[src/rtl/eq_access_ctrl.sv]
// Front-end arbiter for the 4-bank Event Queue: buffers inserts in a small FIFO,
// serves scheduler extracts, and issues one-cycle EQ commands with a settle gap.
//
// state | meaning
// IDLE  | waiting; arbitrate between buffered insert and pending extract
// INS   | eq_cs high, insert command with FIFO head on eq_ev_in
// EXT   | eq_cs high, extract command; EQ head captured on exit
// GAP   | eq_cs low for one cycle so EQ busy/len settle before next decision
module eq_access_ctrl #(
  parameter int data_wd     = 32,
  parameter int q_add_wd    = 5,
  parameter int fifo_add_wd = 2,
  parameter int hi          = 15,
  parameter int lo          = 0
) (
  input  logic                   clk,
  input  logic                   rst,
  input  logic [data_wd-1:0]     ins_ev,
  input  logic                   ins_vld,
  output logic                   ins_rdy,
  input  logic                   ext_req,
  output logic [data_wd-1:0]     out_ev,
  output logic                   out_vld,
  output logic [data_wd-1:0]     eq_ev_in,
  output logic                   eq_op,
  output logic                   eq_cs,
  input  logic [data_wd-1:0]     eq_ev_out,
  input  logic                   eq_dv,
  input  logic                   eq_full,
  input  logic                   eq_empty,
  input  logic                   eq_busy_rd,
  input  logic                   eq_busy_wr,
  output logic [fifo_add_wd:0]   pend_cnt,
  output logic                   err_order
);

  localparam int fifo_depth = 1 << fifo_add_wd;

  localparam logic INSERT_CMD  = 1'b0;
  localparam logic EXTRACT_CMD = 1'b1;

  localparam logic [1:0] IDLE = 2'd0;
  localparam logic [1:0] INS  = 2'd1;
  localparam logic [1:0] EXT  = 2'd2;
  localparam logic [1:0] GAP  = 2'd3;

  if (hi >= data_wd || lo > hi || q_add_wd < 1) begin : g_bad_params
    $error("eq_access_ctrl: inconsistent TIME field or EQ length width");
  end

  logic [1:0]             state, state_nxt;
  logic [data_wd-1:0]     fifo_mem [fifo_depth];
  logic [fifo_add_wd-1:0] wr_ptr, rd_ptr;
  logic [fifo_add_wd:0]   cnt;
  logic                   ext_pend;
  logic                   last_ext;
  logic [hi-lo:0]         last_time;
  logic                   push, pop;
  logic                   ins_ok, ext_ok;
  logic                   grant_ins, grant_ext;

  // Count can only reach depth exactly, so its MSB alone marks full.
  assign ins_rdy  = !cnt[fifo_add_wd];
  assign pend_cnt = cnt;
  assign push     = ins_vld && ins_rdy;
  assign pop      = grant_ins;

  assign ins_ok = (cnt != '0) && !eq_full && !eq_busy_wr;
  assign ext_ok = ext_pend && !eq_empty && eq_dv && !eq_busy_rd;

  // last_ext only flips on contested grants, so contention alternates.
  assign grant_ext = (state == IDLE) && ext_ok && (!ins_ok || !last_ext);
  assign grant_ins = (state == IDLE) && ins_ok && (!ext_ok || last_ext);

  assign eq_cs = (state == INS) || (state == EXT);

  always_comb begin
    state_nxt = state;
    case (state)
      IDLE: begin
        if (grant_ext)      state_nxt = EXT;
        else if (grant_ins) state_nxt = INS;
      end
      INS:     state_nxt = GAP;
      EXT:     state_nxt = GAP;
      GAP:     state_nxt = IDLE;
      default: state_nxt = IDLE;
    endcase
  end

  always_ff @(posedge clk) begin
    if (push) fifo_mem[wr_ptr] <= ins_ev;
  end

  always_ff @(posedge clk or negedge rst) begin
    if (!rst) begin
      state     <= IDLE;
      wr_ptr    <= '0;
      rd_ptr    <= '0;
      cnt       <= '0;
      ext_pend  <= 1'b0;
      last_ext  <= 1'b0;
      eq_ev_in  <= '0;
      eq_op     <= INSERT_CMD;
      out_ev    <= '0;
      out_vld   <= 1'b0;
      last_time <= '0;
      err_order <= 1'b0;
    end else begin
      state <= state_nxt;

      if (push) wr_ptr <= wr_ptr + 1'b1;
      if (pop)  rd_ptr <= rd_ptr + 1'b1;
      if (push && !pop)      cnt <= cnt + 1'b1;
      else if (pop && !push) cnt <= cnt - 1'b1;

      if (grant_ext)    ext_pend <= 1'b0;
      else if (ext_req) ext_pend <= 1'b1;

      if (ins_ok && ext_ok && (state == IDLE)) last_ext <= grant_ext;

      if (grant_ins) begin
        eq_ev_in <= fifo_mem[rd_ptr];
        eq_op    <= INSERT_CMD;
      end else if (grant_ext) begin
        eq_op    <= EXTRACT_CMD;
      end

      if (state == EXT) out_ev <= eq_ev_out;
      out_vld <= (state == EXT);

      if (out_vld) begin
        if (out_ev[hi:lo] < last_time) err_order <= 1'b1;
        last_time <= out_ev[hi:lo];
      end
    end
  end

endmodule

[config.mk]
export PLATFORM = asap7
export DESIGN_NAME = eq_access_ctrl
export DESIGN_NICKNAME = d
export VERILOG_FILES = /design/src/rtl/eq_access_ctrl.sv
export SDC_FILE = /design/constraint.sdc
export NUM_CORES = 1
export LEC_CHECK = 0
export ABC_CLOCK_PERIOD_IN_PS = 415
export BUFFER_PORTS_ARGS = -buffer_cell BUFx4_ASAP7_75t_R
export CORE_AREA = 1 1 18.2 18.4
export CORNER = TC
export CTS_CLUSTER_DIAMETER = 20
export DETAILED_ROUTE_END_ITERATION = 10
export DIE_AREA = 0 0 19.2 19.4
export GPL_TIMING_DRIVEN = 0
export PLACE_DENSITY = 0.72
export SYNTH_ARGS = -nofsm -noshare
export SYNTH_HDL_FRONTEND = slang
export SYNTH_SLANG_ARGS = --single-unit
[constraint.sdc]
# times in ps, capacitances in fF
create_clock -name clk -period 415 [get_ports clk]
set_input_delay 41.5 -clock clk [delete_from_list [all_inputs] [get_ports clk]]
set_output_delay 41.5 -clock clk [all_outputs]
set_load 2 [all_outputs]
==> flow_metrics.py, run 1 <==
metrics = {
    "critical_path": {
        "worst-endpoint-arrival_ps": 463,
        "worst_path_max_delay_cell": "DFFASRHQNx1_ASAP7_75t_R",
        "setup.worst_path.end_class": "flip-flop",
        "critPathMaxFanout": 10,
        "timing.critical_path.slowest_cell_delay_ps": 64,
        "crit_path_start_kind": "flip-flop",
        "worst-endpoint-required_ps": 494,
        "timing.rr.start": "pend_cnt[2]",
        "timing_worst_setup_path_type": "flip-flop to flip-flop",
        "cp_bufs_invs": 3,
        "timing.critical_path.max_delay_family": "simple AND/OR/NAND/NOR gates",
        "timing.critical_path.cells": "BUFx6f > AND3x1 > OR3x2 > NOR3x1 > BUFx4f > BUFx2 > OR2x2 > FAx1 > NAND2x1 > OA21x2",
        "startpoint": "pend_cnt[2]",
    },
    "pwr": {
        "ir_drop_v": 0.003985,
        "clock_power_share_pct": 15.7,
        "power.switching_mw": 1.073,
        "power.share.combinational_pct": 43.0,
        "pwr-share-seq_pct": 41.3,
        "p_int_mw": 2.257,
        "cellLeakagePower_nw": 144.6,
        "power_switching_share_pct": 32.21,
        "power.density_nw_per_um2": 18120,
    },
    "timing": {
        "relSlewSlack_pct": 25.95,
        "fmax_ghz": 2.606,
        "final-setup-viol-count": 0,
        "finalSetupTns_ps": 0,
        "post-route-period-util_pct": 92.46,
        "timing_worst_slew_pin_value_ps": 237.0,
        "rsz_0062_raised_after_global_routing": "no",
        "timing.final.max_slew_violations": 0,
        "clock_skew_ps": 6.923,
        "layout_min_cycle_time_ps": 383.7,
        "final_hold_viol_count": 0,
    },
    "routing": {
        "drt_iter0_drc": 205,
        "drt-wirelength-per-cell_um": 1.995,
        "vias_per_cell": 6.656,
        "routed-via-count": 10729,
        "drt_pass1_iterations": 3,
        "number_of_nets_with_antenna_violations_after_detailed_routing": 0,
        "total_wirelength_of_the_detailed_routed_design_mm": 3.216,
        "drt_drc_violations_left": 0,
    },
    "yosys": {
        "ys_async_sr_fraction_pct": 42.34,
        "postSynthCellCount": 1065,
        "synth.top_cells.by_area": "DFFHQNx1_ASAP7_75t_R 26%, DFFASRHQNx1_ASAP7_75t_R 25%, AO21x1_ASAP7_75t_R 11%, NOR2x1_ASAP7_75t_R 7.9%, OA211x2_ASAP7_75t_R 5.6%",
        "yosys-top-cells-count": "175 x AO21x1_ASAP7_75t_R, 153 x INVx1_ASAP7_75t_R, 131 x NOR2x1_ASAP7_75t_R, 128 x DFFHQNx1_ASAP7_75t_R, 94 x DFFASRHQNx1_ASAP7_75t_R",
        "synth_area_um2": 144.8,
        "post_synth_num_cell_types": 34,
        "yosys.area.top_type": "DFFHQNx1_ASAP7_75t_R",
        "ys_ff_latch": 222,
        "synth.top_cell.area_share_pct": 25.79,
        "synth_flop_cell": "DFFHQNx1_ASAP7_75t_R",
        "synth.yosys.warnings": 1,
        "post-synth-top-count-cell": "AO21x1_ASAP7_75t_R",
        "avgSynthCellArea_um2": 0.1359,
        "yosysSeqAreaShare_pct": 50.40,
    },
    "clock_tree": {
        "clk_root_buffer_cell": "BUFx4_ASAP7_75t_R",
        "clock_tree.buffer_depth": 3,
        "worst_skew_pair.late_latency_ps": 98,
        "cts-buffers-inserted": 27,
        "clock_pin_slew_of_the_registers_on_the_worst_case_setup_and_hold_paths_ps": 16,
        "cts_repair_resize_count": 0,
        "cts.htree.levels": 1,
        "cts_tree": "built",
        "clock-sinks": 222,
        "postCtsSetupBuffers": 0,
    },
    "final_layout": {
        "final_core_utilization_pct": 61.94,
        "share_of_layout_cells_above_drive_strength_1_pct": 37.13,
        "layout-area-overhead-vs-synth_pct": 26.98,
        "finished_layout_cells": 1612,
        "layout.filler_cells": 1616,
        "multiInputGateArea_um2": 59.46,
        "count_of_inserted_antenna_diode_cells": 0,
        "area.sequential_um2": 72.96,
        "net_count_of_the_finished_layout": 1538,
    },
    "die": {
        "boundaryPins": 145,
        "dieWidth_um": 19.20,
        "die_area_um2": 372.5,
        "initial_utilization_pct": 48.78,
        "core_area_um2": 296.7,
        "fp-row-count": 64,
        "die_height_um": 19.40,
    },
    "global_routing": {
        "grt.busiest_layer": "M2",
        "grt_start_max_net_pins": 95,
        "global_route.overflow_total": 0,
        "groute.layer.m4.usage_pct": 2.062,
        "grt_pass1_wl_mm": 5.096,
        "first_global_vias": 10250,
        "grt_use_m2_pct": 24.28,
        "grt_util_m3_pct": 21.90,
        "global_route.usage.total_pct": 10.43,
    },
    "place": {
        "port_buffers": 144,
        "placed_cells": 1430,
        "dp.final_hpwl_mm": 2.189,
        "routabilityCongestion": 0.5450,
    },
    "min_path": {
        "hold_path.class": "primary input to asynchronous set/reset pin",
    },
    "outcome": {
        "run_status": "completed",
    },
    "run": {
        "maxCapViolCount": 0,
    },
}
-- cell usage in the layout, fill, tap and decap left out, types with 2 or more instances in the layout --
cell type                synthesis  final
AND2x2_ASAP7_75t_R              18     18
AND3x1_ASAP7_75t_R              36     36
AND4x2_ASAP7_75t_R               5      5
AO21x1_ASAP7_75t_R             175    175
AO22x1_ASAP7_75t_R               3      3
AOI21x1_ASAP7_75t_R             17     17
AOI22x1_ASAP7_75t_R              2      2
BUFx10_ASAP7_75t_R               0      3
BUFx2_ASAP7_75t_R               64    210
BUFx4_ASAP7_75t_R                0    148
BUFx4f_ASAP7_75t_R               3      6
BUFx6f_ASAP7_75t_R               4      4
BUFx8_ASAP7_75t_R                0     26
DFFASRHQNx1_ASAP7_75t_R         94     94
DFFHQNx1_ASAP7_75t_R           128    128
INVx1_ASAP7_75t_R              153    153
MAJx2_ASAP7_75t_R                4      4
NAND2x1_ASAP7_75t_R             71     71
NOR2x1_ASAP7_75t_R             131    131
OA211x2_ASAP7_75t_R             69     69
OA21x2_ASAP7_75t_R              39     39
OR3x1_ASAP7_75t_R               21     21
OR3x2_ASAP7_75t_R                2      2
TIEHIx1_ASAP7_75t_R              1     94
XNOR2x2_ASAP7_75t_R             13     13
-- worst reg2reg max path, delay by kind of cell, from the launching register on --
| family | cells | stage delay (ps) |
|---|---|---|
| AOI/OAI and AO/OA | 1 | 24 |
| adders and majority gates | 1 | 44 |
| buffers and inverters | 3 | 96 |
| DFF | 1 | 64 |
| and+or+nand+nor | 5 | 137 |
-- metal layers --
layer	up-vias	routed length (um)
M6	0	0
M4	104	311
M1	4162	-
M5	0	102
M2	5867	1203
M7	-	0
M3	596	1599
-- logic make-up (layout without fill, tap and decap cells) --
kind of cell,after synthesis,in the layout,synth area share [%]
compound gates,310,310,21.34
xor+xnor,14,14,1.551
fa+ha+maj,5,5,0.5036
buf+inv,224,550,8.491
flops,222,222,50.40
other cells,1,94,0.03022
simple gates,289,289,17.68
-- final cells by class --
class | instances | area share, %
multi-input cells | 618 | 32.35
clock buffers | 49 | 3.736
well taps | 128 | 2.031
plain buffers | 71 | 3.046
tie cells | 94 | 2.237
flip-flops and latches | 222 | 39.69
inverters | 153 | 3.641
repair buffers | 277 | 13.27
-- power groups by stage --
stage               logic [mW]  registers (mW)  clock network (mW)
floorplan                 1.10            1.37                   0
global placement          1.40            1.39                   0
detailed placement        1.41            1.39                   0
CTS                       1.43            1.37               0.528
global route              1.50            1.39               0.550
finish                    1.43            1.37               0.522
-- registers in the layout, summed over array words and instances, names as in the netlist --
name	cells
pend_cnt	3
last_time	16
eq_op	1
state	2
err_order	1
ext_pend	1
fifo_mem	128
last_ext	1
out_vld	1
eq_ev_in	32
out_ev	32
rd_ptr	2
wr_ptr	2
-- path summary, 6_finish.rpt --
path | endpoint | cells past startpoint | slack (ps)
min in group clk | state[0] | 4 | 7
setup / recovery | pend_cnt[1] | 10 | 31
setup reg to reg | pend_cnt[1] | 10 | 31
hold reg to reg | eq_ev_in[11] | 1 | 57
max in group asynchronous | eq_ev_in[20] | 2 | 351
hold / removal | out_ev[26] | 2 | 2
-- repair_timing --
item	in CTS	in global routing
hold buffers	127	6
hold endpoints to repair	225	6
setup endpoints to repair	0	0
-- stage by stage --
step / power (mW) / hold WS (ps) / instance area (um2) / worst slack, ps
final: 3.330 / 2.386 / 183.8 / 31.30
after floorplan: 2.470 / 20.34 / 148.8 / 54.16
after CTS: 3.337 / 0.05940 / 183.4 / 33.14
after global routing: 3.447 / 1.041 / 183.8 / 16.81
after detailed placement: 2.800 / 58.39 / 167.2 / 37.19
after global placement: 2.786 / 57.95 / 167.2 / 41.04
Power figures use the tool's default switching activity.
==> run 2: changes to the inputs <==
ABC_AREA = 1   (was not set)
CORE_AREA = 1 1 18.5 18.7   (was 1 1 18.2 18.4)
DIE_AREA = 0 0 19.5 19.7   (was 0 0 19.2 19.4)
==> flow_metrics.py, run 2 <==
metrics = {
    "outcome": {
        "run_status": "finished with violations",
        "violations_in_the_final_reports": "hold timing",
    },
    "timing": {
        "layout_min_cycle_time_ps": 351.6,
        "final-setup-viol-count": 0,
        "final_hold_viol_count": 12,
        "finalSetupTns_ps": 0,
        "timing.final.max_slew_violations": 0,
        "finalHoldWorstSlack_ps": -6.018,
        "relSlewSlack_pct": 5.930,
        "timing_worst_slew_pin_value_ps": 301.0,
        "clock_skew_ps": 8.224,
        "post-route-period-util_pct": 84.72,
        "fmax_ghz": 2.844,
        "rsz_0062_raised_after_global_routing": "no",
    },
    "yosys": {
        "postSynthCellCount": 1072,
        "ys_ff_latch": 222,
        "post_synth_num_cell_types": 30,
        "synth_flop_cell": "DFFHQNx1_ASAP7_75t_R",
        "yosys.area.top_type": "DFFHQNx1_ASAP7_75t_R",
        "avgSynthCellArea_um2": 0.1398,
        "post-synth-top-count-cell": "AO21x1_ASAP7_75t_R",
        "yosysSeqAreaShare_pct": 48.67,
        "synth.top_cell.area_share_pct": 24.90,
        "ys_async_sr_fraction_pct": 42.34,
        "synth.top_cells.by_area": "DFFHQNx1_ASAP7_75t_R 25%, DFFASRHQNx1_ASAP7_75t_R 24%, AO21x1_ASAP7_75t_R 11%, OA21x2_ASAP7_75t_R 8.7%, NAND2x1_ASAP7_75t_R 8.5%",
        "synth.yosys.warnings": 1,
        "synth_area_um2": 149.9,
        "yosys-top-cells-count": "180 x AO21x1_ASAP7_75t_R, 145 x NAND2x1_ASAP7_75t_R, 128 x DFFHQNx1_ASAP7_75t_R, 128 x OA21x2_ASAP7_75t_R, 108 x NOR2x1_ASAP7_75t_R",
    },
    "run": {
        "maxCapViolCount": 0,
    },
    "routing": {
        "total_wirelength_of_the_detailed_routed_design_mm": 3.136,
        "number_of_nets_with_antenna_violations_after_detailed_routing": 0,
        "routed-via-count": 10560,
        "routed-wl-m4_um": 256,
        "drt_drc_violations_left": 0,
        "drt_pass1_iterations": 3,
        "maxUsedRoutingLayer": "M5",
        "wl_m3_mm": 1.567,
        "drt-wirelength-per-cell_um": 1.925,
        "drt_iter0_drc": 174,
        "wire_length_on_m2_mm": 1.219,
        "vias_per_cell": 6.483,
    },
    "pwr": {
        "cellLeakagePower_nw": 148.3,
        "power.density_nw_per_um2": 18700,
        "ir_drop_v": 0.004474,
    },
    "final_layout": {
        "count_of_inserted_antenna_diode_cells": 0,
        "max_flop_register": "fifo_mem",
        "commonest_cells_after_routing_fill_and_taps_aside": "193 x BUFx2_ASAP7_75t_R, 180 x AO21x1_ASAP7_75t_R, 147 x BUFx4_ASAP7_75t_R",
        "layout.filler_cells": 1591,
        "layout-area-overhead-vs-synth_pct": 26.04,
        "share_of_layout_cells_above_drive_strength_1_pct": 39.63,
        "flip_flop_count_of_the_largest_register_after_layout": 128,
        "final_common_cell": "BUFx2_ASAP7_75t_R",
        "biggest_registers_after_layout": "fifo_mem: 128 flops, eq_ev_in: 32 flops, out_ev: 32 flops",
        "net_count_of_the_finished_layout": 1553,
        "final_core_utilization_pct": 61.72,
    },
    "place": {
        "dp.final_hpwl_mm": 2.161,
        "port_buffers": 144,
        "routabilityCongestion": 0.5349,
    },
    "critical_path": {
        "worst-endpoint-required_ps": 374,
        "timing.critical_path.slowest_cell_delay_ps": 55,
        "worst_path_max_delay_cell": "DFFASRHQNx1_ASAP7_75t_R",
        "reg2reg_slack_ps": 124,
        "critPathMaxFanout": 10,
        "timing.rr.start": "pend_cnt[2]",
        "setup.worst_path.end_class": "output port",
        "startpoint": "out_vld",
        "cell_repeated_most_along_the_worst_path": "BUFx2_ASAP7_75t_R",
        "timing_worst_setup_path_type": "flip-flop to output port",
        "crit-reg2reg-capture": "pend_cnt[1]",
        "timing.critical_path.cells": "BUFx2 > INVx2 > BUFx2 > BUFx4",
        "worst-endpoint-arrival_ps": 310,
        "crit_path_start_kind": "flip-flop",
        "worst_setup_path_endpoint": "out_vld",
        "rr_worst_depth": 7,
    },
    "clock_tree": {
        "clock_pin_slew_of_the_registers_on_the_worst_case_setup_and_hold_paths_ps": 15,
        "cts_tree": "built",
        "clock_tree.buffer_depth": 3,
        "cts.htree.levels": 1,
        "worst_skew_pair.late_latency_ps": 98,
        "clk_root_buffer_cell": "BUFx4_ASAP7_75t_R",
        "clock-sinks": 222,
        "cts-buffers-inserted": 27,
    },
    "die": {
        "core_area_um2": 306.1,
        "initial_utilization_pct": 48.97,
        "fp-row-count": 65,
        "dieWidth_um": 19.50,
        "die_area_um2": 384.2,
        "die_height_um": 19.70,
        "boundaryPins": 145,
    },
    "global_routing": {
        "grt_pass1_wl_mm": 4.976,
        "grt_start_max_net_pins": 95,
        "global_route.usage.total_pct": 9.887,
        "first_global_vias": 10040,
        "global_route.overflow_total": 0,
    },
    "min_path": {
        "hold_path.class": "primary input to asynchronous set/reset pin",
    },
}
==> run 2: kinds of logic (layout without fill, tap and decap cells) <==
group / Yosys count / in the layout / synth area share [%]
flops: 222 / 222 / 48.67
compound gates: 343 / 343 / 21.96
fa+ha+maj: 6 / 6 / 0.5739
xor+xnor: 20 / 20 / 2.140
buf+inv: 164 / 498 / 7.052
other cells: 1 / 94 / 0.02918
simple gates: 316 / 316 / 19.57
==> run 2: worst min-delay path by stage <==
stage | startpoint | endpoint | slack [ps] | cells after the start
2_1_floorplan | rst | eq_ev_in[0] | 20 | 0
3_3_place_gp | err_order | err_order | 56 | 1
3_5_place_dp | err_order | err_order | 56 | 1
4_1_cts | eq_busy_wr | state[0] | 2 | 5
5_1_grt | eq_ev_out[1] | out_ev[1] | 0.05 | 4
6_report | rst | out_ev[19] | -6 | 2
==> run 2: area by class of cell <==
cell class / count / area, um2 / share of cell area [%]
clock inverter: 3 / 0.1312 / 0.06946
clock buffer: 46 / 6.065 / 3.210
tie: 94 / 4.112 / 2.176
timing repair buffer: 285 / 24.98 / 13.22
buffer: 63 / 6.080 / 3.218
tap: 130 / 3.791 / 2.006
multi-input combinational: 685 / 66.32 / 35.11
inverter: 101 / 4.491 / 2.377
sequential: 222 / 72.96 / 38.62
==> run 2: what timing repair did <==
| item | 4_1_cts | 5_1_grt |
|---|---|---|
| hold endpoints to repair | 200 | 8 |
| resized for setup | 0 | 0 |
| hold buffers | 132 | 9 |
| setup buffers | 0 | 0 |
==> run 2: per-layer routing <==
layer  vias to the layer above  global-route usage, %
M7                           -                      0
M6                           0                      0
M5                           0                  1.900
M4                         104                  1.860
M3                         563                  21.20
M2                        5736                  22.92
M1                        4157                      -
==> run 2: through the flow <==
step	cell area, um2	cells	power (mW)	setup WS (ps)	hold WS [ps]
global route	188.9	1629	3.661	46.89	0.05254
floorplan	154.0	1165	2.698	134.4	20.34
detailed placement	172.5	1439	3.053	123.2	55.85
global placement	172.5	1439	3.035	126.9	55.97
finish	188.9	1629	3.533	63.41	-6.018
CTS	188.3	1620	3.546	58.47	2.005
==> run 2: power by group <==
part           internal [mW]  total (mW)  switching, mW
clock                  0.261       0.478          0.217
combinational          0.915        1.68          0.763
sequential              1.15        1.38          0.230
==> run 2: worst max-delay path: cells and delay by family, from the launching register on <==
kind	cells	cell delay, ps
DFF	1	55
buffers and inverters	4	151
==> run 3: changes to the inputs <==
ABC_AREA = 0   (was 1)
ABC_CLOCK_PERIOD_IN_PS = 345   (was 415)
CORE_AREA = 1 1 18.2 18.4   (was 1 1 18.5 18.7)
DIE_AREA = 0 0 19.2 19.4   (was 0 0 19.5 19.7)
clock period = 345 ps   (was 415 ps; I/O delays follow)
==> flow_metrics.py, run 3 (synthesis results as in run 1) <==
metrics = {
    "outcome": {
        "run_status": "finished with violations",
        "violations_in_the_final_reports": "hold timing",
    },
    "place": {
        "routabilityCongestion": 0.5497,
        "port_buffers": 144,
        "preCtsSetupSlack_ps": -10.28,
        "dp.final_hpwl_mm": 2.207,
    },
    "global_routing": {
        "global_route.usage.total_pct": 10.46,
        "global_route.overflow_total": 0,
        "grt_start_max_net_pins": 87,
        "grt_pass1_wl_mm": 5.095,
        "first_global_vias": 10249,
    },
    "critical_path": {
        "critPathMaxFanout": 11,
        "timing.critical_path.max_delay_family": "simple AND/OR/NAND/NOR gates",
        "worst-endpoint-arrival_ps": 410,
        "timing_worst_setup_path_type": "flip-flop to flip-flop",
        "timing.critical_path.cells": "BUFx6f > AND3x1 > OR3x2 > NOR3x1 > BUFx6f > OR2x2 > FAx1 > NAND2x1 > OA21x2",
        "setup.worst_path.end_class": "flip-flop",
        "crit_path_start_kind": "flip-flop",
        "startpoint": "pend_cnt[2]",
        "cp_bufs_invs": 2,
        "timing.rr.start": "pend_cnt[2]",
        "worst-endpoint-required_ps": 428,
        "timing.critical_path.slowest_cell_delay_ps": 64,
        "worst_path_max_delay_cell": "DFFASRHQNx1_ASAP7_75t_R",
        "cell_repeated_most_along_the_worst_path": "BUFx6f_ASAP7_75t_R",
    },
    "final_layout": {
        "max_flop_register": "fifo_mem",
        "net_count_of_the_finished_layout": 1559,
        "multiInputGateArea_um2": 59.46,
        "final_core_utilization_pct": 62.28,
        "layout.filler_cells": 1559,
        "flip_flop_count_of_the_largest_register_after_layout": 128,
        "final_common_cell": "BUFx2_ASAP7_75t_R",
        "layout-area-overhead-vs-synth_pct": 27.68,
        "area.sequential_um2": 72.96,
        "biggest_registers_after_layout": "fifo_mem: 128 flops, eq_ev_in: 32 flops, out_ev: 32 flops",
        "share_of_layout_cells_above_drive_strength_1_pct": 37.90,
        "commonest_cells_after_routing_fill_and_taps_aside": "228 x BUFx2_ASAP7_75t_R, 175 x AO21x1_ASAP7_75t_R, 154 x INVx1_ASAP7_75t_R",
        "count_of_inserted_antenna_diode_cells": 0,
    },
    "routing": {
        "drt_iter0_drc": 234,
        "drt_pass1_iterations": 4,
        "number_of_nets_with_antenna_violations_after_detailed_routing": 0,
        "wire_length_on_m2_mm": 1.215,
        "routed-wl-m4_um": 295,
        "vias_per_cell": 6.572,
        "routed-via-count": 10726,
        "drt-wirelength-per-cell_um": 1.983,
        "drt_drc_violations_left": 0,
        "wl_m3_mm": 1.625,
        "total_wirelength_of_the_detailed_routed_design_mm": 3.236,
    },
    "timing": {
        "clock_skew_ps": 7.580,
        "final_hold_viol_count": 9,
        "fmax_ghz": 3.059,
        "relSlewSlack_pct": 16.44,
        "timing_worst_slew_pin_value_ps": 267.4,
        "timing.final.max_slew_violations": 0,
        "final-setup-viol-count": 0,
        "rsz_0062_raised_after_global_routing": "no",
        "setup_ws_ps": 18.08,
        "finalHoldWorstSlack_ps": -3.332,
        "post-route-period-util_pct": 94.76,
        "layout_min_cycle_time_ps": 326.9,
    },
    "pwr": {
        "ir_drop_v": 0.004991,
        "cellLeakagePower_nw": 145.4,
        "power.density_nw_per_um2": 21460,
        "power.total_mw": 3.966,
    },
    "clock_tree": {
        "clock-sinks": 222,
        "clock_tree.buffer_depth": 3,
        "cts.htree.levels": 1,
        "clk_root_buffer_cell": "BUFx4_ASAP7_75t_R",
        "clock_pin_slew_of_the_registers_on_the_worst_case_setup_and_hold_paths_ps": 15,
        "cts_tree": "built",
        "worst_skew_pair.late_latency_ps": 99,
        "cts-buffers-inserted": 27,
    },
    "run": {
        "maxCapViolCount": 0,
    },
    "die": {
        "fp-row-count": 64,
        "die_area_um2": 372.5,
        "core_area_um2": 296.7,
        "initial_utilization_pct": 48.78,
        "die_height_um": 19.40,
        "boundaryPins": 145,
        "dieWidth_um": 19.20,
    },
    "min_path": {
        "hold_path.class": "primary input to asynchronous set/reset pin",
    },
}
-- run 3: layer usage --
metal  track usage (%)  vias to the layer above  share of wire [%]
M6                   0                        0                  0
M4               2.189                      102                9.1
M2               24.20                     5867                 38
M1                   -                     4203                  -
M7                   0                        -                  0
M5               2.239                        0                3.1
M3               22.17                      554                 50
-- run 3: repair_timing --
action | 4_1_cts | 5_1_grt
pin swaps | 1 | 2
resized for setup | 0 | 0
hold buffers | 138 | 14
endpoints found under the setup margin | 2 | 2
setup buffers | 2 | 1
endpoints found under the hold margin | 261 | 38
-- run 3: power breakdown --
group / leakage, nW / internal (mW) / total (mW) / switching (mW)
Clock: 7.90 / 0.322 / 0.584 / 0.262
Sequential: 45.8 / 1.40 / 1.65 / 0.254
Combinational: 91.7 / 0.958 / 1.73 / 0.771
Total: 145 / 2.68 / 3.97 / 1.29
-- run 3: through the flow --
stage	instances	hold WS [ps]	TNS [ps]	area (um2)
3_3_place_gp	1430	58.04	-10.00	167.3
3_5_place_dp	1430	58.62	-14.70	167.3
5_1_grt	1632	-0.6618	0	184.8
4_1_cts	1618	0.2309	0	183.8
2_1_floorplan	1158	13.34	0	148.9
6_report	1632	-3.332	0	184.8
-- run 3: final timing paths --
path / endpoint / slack, ps / depth (start not counted)
min in group clk: wr_ptr[0] / 5 / 4
hold reg to reg: eq_ev_in[9] / 58 / 1
hold / removal: out_ev[30] / -3 / 3
setup reg to reg: pend_cnt[1] / 18 / 9
setup / recovery: pend_cnt[1] / 18 / 9
max in group asynchronous: last_time[0] / 253 / 4
-- run 3: area by class of cell --
class                   instances  area share, %
clock inverters                 1        0.02367
inverters                     153          3.621
multi-input cells             618          32.17
flip-flops and latches        222          39.48
tie cells                      94          2.225
plain buffers                  70          3.006
repair buffers                299          14.09
well taps                     128          2.020
clock buffers                  47          3.369
-- run 3: tightest hold or removal path, stage by stage --
cell and delay [ps]:
BUFx2_ASAP7_75t_R 13, BUFx2_ASAP7_75t_R 15, BUFx4_ASAP7_75t_R 68
